`src/rtl/alu.sv`:
```
// alu: registered 32-bit add/sub/and/or with zero, signed-overflow and branch flags
module alu #(
  parameter int WIDTH = 32
) (
  input  logic             clk,
  input  logic             reset,
  input  logic [WIDTH-1:0] A,
  input  logic [WIDTH-1:0] B,
  input  logic [1:0]       CTRL,
  output logic [WIDTH-1:0] R,
  output logic             zero,
  output logic             ovf,
  output logic             branch
);
  logic             sub;
  logic [WIDTH-1:0] bx;
  logic [WIDTH-1:0] sum;
  logic [WIDTH-1:0] r_n;
  logic             ovf_n;
  always_comb begin
    sub   = CTRL == 2'b01;
    bx    = sub ? ~B : B;
    sum   = A + bx + {{(WIDTH-1){1'b0}}, sub};
    r_n   = CTRL[1] ? (CTRL[0] ? (A | B) : (A & B)) : sum;
    ovf_n = ~CTRL[1] & (A[WIDTH-1] == bx[WIDTH-1]) & (sum[WIDTH-1] != A[WIDTH-1]);
  end
  always_ff @(posedge clk or posedge reset) begin
    if (reset) begin
      R      <= '0;
      zero   <= 1'b1;
      ovf    <= 1'b0;
      branch <= 1'b0;
    end else begin
      R      <= r_n;
      zero   <= r_n == '0;
      ovf    <= ovf_n;
      branch <= sub & (r_n == '0);
    end
  end
endmodule

```
`config.mk`:
```
export PLATFORM = asap7
export DESIGN_NAME = alu
export DESIGN_NICKNAME = d
export VERILOG_FILES = /design/src/rtl/alu.sv
export SDC_FILE = /design/constraint.sdc
export NUM_CORES = 1
export LEC_CHECK = 0
export BUFFER_PORTS_ARGS = -buffer_cell BUFx4_ASAP7_75t_R
export CAP_MARGIN = 15
export CORE_MARGIN = 0.75
export CORE_UTILIZATION = 45
export CORNER = BC
export DETAILED_ROUTE_END_ITERATION = 10
export GPL_ROUTABILITY_DRIVEN = 0
export GPL_TIMING_DRIVEN = 0
export PLACE_DENSITY_LB_ADDON = 0.25
export SYNTH_ARGS = -nofsm -noshare
export SYNTH_HDL_FRONTEND = slang
export SYNTH_SLANG_ARGS = --single-unit
```
`constraint.sdc`:
```
# times in ps, capacitances in fF
create_clock -name clk -period 530 [get_ports clk]
set_input_delay 53 -clock clk [delete_from_list [all_inputs] [get_ports clk]]
set_output_delay 53 -clock clk [all_outputs]
set_load 2 [all_outputs]
```
Yosys cells after proc, flatten, opt, wreduce, memory -nomap -nowiden
Cells that the tools add are included.

$add $sub $neg: 2. Equal/unequal tests: 3. Mux-type cells: 3. Bitwise operators: 7. Reduce and logical (&&, ||, !) cells: 1.

Operators with widths (number): $mux W32 (3); $add A32 B1 Y32 (1); $add A32 B32 Y32 (1); $and A32 B32 Y32 (1); $logic_not A32 Y1 (1); $not A32 Y32 (1); $or A32 B32 Y32 (1); $and A1 B1 Y1 (3); $eq A2 B1 Y1 const B (1); $eq A1 B1 Y1 (1); $ne A1 B1 Y1 (1); $not A1 Y1 (1).

Bits in registers: 35. Input port bits: 68. Output and inout bits: 35. Logic and storage cells: 20.

Depth between registers and ports, before layout
Depth in word-level cells: 7. Depth in mapped cells: 20. Mapped depth without buffers: 17.

Worst setup path after synthesis
Ideal clock, no wire load.

Kind: input -> register. Start: input port CTRL[0]. End: register branch. Setup time: 14.9 ps. Arrival: 468.4 ps. Required time: 515.1 ps. Setup slack: 46.7 ps. Stages: 19. Buffers on the path: 4. Path through: BUFx6f -> NAND2x1 -> BUFx3 -> BUFx2 -> BUFx2 -> XNOR2x2 -> FAx1 -> XNOR2x2 -> NAND3x1 -> AO21x1 -> AND5x1 -> OA211x2 -> OA211x2 -> OA211x2 -> OA211x2 -> OA211x2 -> AND4x1 -> AND4x1 -> AND4x2.

Cells in the longest elaborated chain, start to end: 7. Elaborated cells on any way between the ends: 8. Those cells by class: add/sub (2); eq/ne (1); mux (3); bitwise (1); reduce/logical (1).

Ends and longest elaborated chain: start, declared (line 9) `input logic [1:0] CTRL,`; $eq A2 B1 Y1 (line 21) `sub = CTRL == 2'b01;`; $mux W32 (line 22) `bx = sub ? ~B : B;`; $add A32 B32 Y32 (line 23) `sum = A + bx + {{(WIDTH-1){1'b0}}, sub};`; $add A32 B1 Y32 (line 23); $mux W32 (line 24) `r_n = CTRL[1] ? (CTRL[0] ? (A | B) : (A & B)) : sum;`; $logic_not A32 Y1 (line 37) `branch <= sub & (r_n == '0);`; $and A1 B1 Y1 * (line 37); end signal, assigned (line 37); end, declared (line 13) `output logic branch`.

Every way passes the cells marked *; elsewhere a longest branch is shown, timed or not.

Worst setup path in the final report
Start: input port CTRL[1]. End: register branch.

Same word-level chain as after synthesis.

==> results.md <==
STA:
- The number of slew-limit violations in the final report came to 0.
- Of the available clock period, the critical path in the final layout requires 96.63%.
- The fmax is 1953 MHz.
- The number of hold-slack violations in the final timing report is 0.
- The sum of negative setup slack is 0 ps.
- The final worst hold slack is 36.06 ps.
- The worst pin sits at a relative slew slack of 29.41%.
- The final setup violation count is 0.
- After layout, the minimum clock period comes to 512.1 ps.
- At the pin with the least slew margin, the transition time is 225.9 ps.
- Setup repair after global routing left no endpoint under its margin.

Clock tree:
- After clock tree synthesis, the clock-pin slew on the worst setup and hold paths is 20 ps.
- The H-tree was split into 2 levels.
- The post-CTS repair timing setup buffer count is 0.
- Once the clock tree was built, the resizer swapped 0 gates to a different size.
- The total CTS buffers is 5.
- The root buffer cell is BUFx4_ASAP7_75t_R.
- The clock drives 35 sinks.
- The number of buffers between clock root and the deepest sink is 2.
- The number of buffers added to fix hold violations after cts is 0.
- The TritonCTS clock tree is built.

Yosys:
- The synthesized netlist devotes 1.777% of its cell area to adder and majority cells.
- Of the total synthesized cell area, the portion taken by XOR and XNOR cells is 8.408%.
- By area, the combinational part of the netlist is dominated by compound AO/OA/AOI/OAI gates.
- After technology mapping, the gate count stands at 1096.
- Summing every instance area after synthesis gives 122.3 um2.
- The count of warnings emitted by yosys is 1.
- The top flip-flop cell by instance count after synthesis is DFFASRHQNx1_ASAP7_75t_R.
- Yosys attributes the largest share of cell area to DFFASRHQNx1_ASAP7_75t_R, XNOR2x2_ASAP7_75t_R, OA211x2_ASAP7_75t_R.
- The top cell type by area accounts for 10.85% of the synthesized area.
- Of the total synthesized cell area, the portion taken by AND, OR, NAND and NOR gates is 29.53%.
- After synthesis, the netlist uses 47 different library cells.
- Of all flip-flops after synthesis, the portion carrying an async set or reset was 100.0%.
- A synthesized cell averages 0.1115 um2.
- The count of state elements after synthesis is 35.
- Summing the areas of all compound-gate instances in the mapped netlist gives 38.16% of the synthesized area.
- The most frequent cell after synthesis is INVx1_ASAP7_75t_R.
- Sequential cells were found to cover 10.85% of the synthesized design area.
- Sorting the synthesized cells by how often they occur yields INVx1_ASAP7_75t_R, NAND2x1_ASAP7_75t_R, AO21x1_ASAP7_75t_R, BUFx2_ASAP7_75t_R, OA211x2_ASAP7_75t_R.
- The largest area contributor in the netlist is DFFASRHQNx1_ASAP7_75t_R.

Worst hold path:
- The worst min-delay path class is input pin to register.
- The path with the worst hold slack has its endpoint at R[30].
- In this run the most critical hold path is launched from A[30].
- The worst hold path passes through 4 cells.

Floorplanning:
- The effective utilization at floorplan is 45.82%.
- The horizontal extent of the die is 17.98 um.
- After floorplanning, the core was divided into 60 placement rows.
- For this design the top-level I/O count stands at 103.
- The die area is 323.4 um2.
- The floorplan core area is 266.8 um2.
- The die height is 17.98 um.

Pwr:
- The worst-case IR drop observed on VDD is 2.849 mV.
- The share of total power in the clock network is 11.1%.
- Overall power consumption after layout is estimated at 624.5 uW.
- In this run, the combinational gates consume 72.0% of the power.
- The net switching component of the power is 282.6 uW.
- Summed over all cells, the static leakage comes to 81.87 nW.
- Sequential cells account for 16.9% of the total power.
- The cell internal power dissipation is 341.8 uW.
- For this design the ratio of total power to cell area is 4630 nW/um2.
- Net switching is 45.26% of the power.

Cells and area:
- The share of layout cells above drive strength 1 is 41.66%.
- The final core area utilization is 50.55%.
- Relative to the synthesized area, the layout overhead comes to 10.32%.
- 0 antenna diodes ended up in the layout.
- With fillers left out, the area of the finished cells amounts to 134.9 um2.
- In the final design database the tool counted 1273 nets.

Global routing:
- The overall overflow remaining after global route is 0.
- The first-pass GRT wire length is 5.120 mm.
- The number of global-route vias before repair is 9229.
- The total routing usage reported by global routing is 12.72%.
- The pin count of the biggest net entering global routing is 36.

Critical path:
- The delay of the slowest cell on the worst path is 37 ps.
- STA puts the critical path data required time at 561 ps.
- The worst setup path is captured at a register.
- At the worst endpoint, the arrival time is 543 ps.
- The startpoint class of the critical path is an input pin.
- The worst setup path is of the input pin to register kind.
- The cell with the largest stage delay on the worst path is BUFx2_ASAP7_75t_R.
- Of all nets on the critical path, the largest fanout is 10.
- The cell type with the highest occurrence count on the critical path is AND4x1_ASAP7_75t_R.
- Walking the worst path, the cells encountered are BUFx4, INVx4, NAND2x1, BUFx3, BUFx2, BUFx2, XNOR2x2, FAx1, AO21x1, OA21x2, OA221x2, OR4x1, AND2x2, XNOR2x2, OA21x2, AND4x1, AND4x1, AND4x1, AND4x2.

Detailed routing:
- The detail-routed via count per cell is 8.365.
- Summed over all layers, the routed wires come to 3.539 mm.
- The first-pass detailed-route iteration total is 4.
- Summing over every cut layer, the via total after detailed routing is 11083.
- After the first detailed-routing iteration, the DRC count stood at 334.
- Dividing the detail-routed wire length by the instance count gives 2.671 um.
- The remaining antenna violation count is 0.
- The number of remaining DRC errors is 0.

Place:
- During placement, the flow inserted port buffers numbering 67.
- Summing all placed instances gives a cell area of 134.1 um2.
- After legalization and detailed placement, the total HPWL measured 2.723 mm.

Outcome:
- The flow ran to the end, and the final reports show no timing, DRC or antenna violations.

Run:
- The max-capacitance violation count is 0.
-- worst max-delay path by stage --
stage,depth (start not counted),startpoint,endpoint
final,19,CTRL[1],branch
after detailed placement,20,CTRL[1],branch
after global placement,20,CTRL[1],branch
after floorplan,19,CTRL[0],branch
after global routing,20,CTRL[1],branch
after CTS,20,CTRL[1],branch
-- layer usage --
layer	up-vias	wire length, um	track usage, %
M7	-	0	0
M2	6014	1344	31.79
M3	871	1693	25.82
M6	0	0	0
M4	83	416	1.734
M1	4113	-	-
M5	2	84	2.298
-- cell families after synthesis --
kind of cell | count (synthesis)
AO/OA/AOI/OAI | 368
flip-flops | 35
XOR/XNOR | 64
adder cells (fa/ha/maj) | 16
other | 1
buffers and inverters | 223
AND/OR/NAND/NOR | 389
-- flip-flops by register name (all words and copies together) (netlist names) --
name    flops
R          32
zero        1
branch      1
ovf         1
-- cell usage in the layout (no fill, tap or decap), types with 43 or more instances in the layout --
cell | Yosys | layout
INVx1_ASAP7_75t_R | 125 | 125
NAND2x1_ASAP7_75t_R | 74 | 74
AO21x1_ASAP7_75t_R | 73 | 73
BUFx4_ASAP7_75t_R | 0 | 72
BUFx2_ASAP7_75t_R | 67 | 67
OA211x2_ASAP7_75t_R | 63 | 63
OR3x1_ASAP7_75t_R | 59 | 59
XNOR2x2_ASAP7_75t_R | 50 | 50
AND2x2_ASAP7_75t_R | 48 | 48
NOR2x1_ASAP7_75t_R | 47 | 47
AND3x1_ASAP7_75t_R | 46 | 46
OA21x2_ASAP7_75t_R | 46 | 46
OR2x2_ASAP7_75t_R | 43 | 43
-- stage by stage --
stage | std cells | setup WS [ps]
after global routing | 1325 | 11.25
final | 1325 | 17.88
after global placement | 1317 | -20.75
after detailed placement | 1317 | -20.86
after floorplan | 1130 | 46.74
after CTS | 1325 | 25.97
-- critical path: cells and delay by family --
kind | cells | cell delay, ps
buffers and inverters | 5 | 127
adders and majority gates | 1 | 23
xor gates and xnor gates | 2 | 52
and+or+nand+nor | 7 | 172
AOI/OAI and AO/OA | 4 | 96
-- area by class of cell --
type	instances	area (um2)
buffer	96	8.092
clock buffer	5	0.5103
clock inverter	3	0.2770
fill	1495	131.9
inverter	127	5.642
multi-input combinational	837	95.21
sequential	35	13.27
tap	120	3.499
tie	35	1.531
timing repair buffer	67	6.838
-- power by group through the flow --
stage	sequential, mW	combinational [mW]	clock (mW)
after floorplan	0.108	0.360	0
after global placement	0.108	0.442	0
after detailed placement	0.108	0.444	0
after CTS	0.106	0.445	0.0704
after global routing	0.106	0.463	0.0725
final	0.106	0.450	0.0693
No activity file was read; power rests on OpenSTA's default activity.
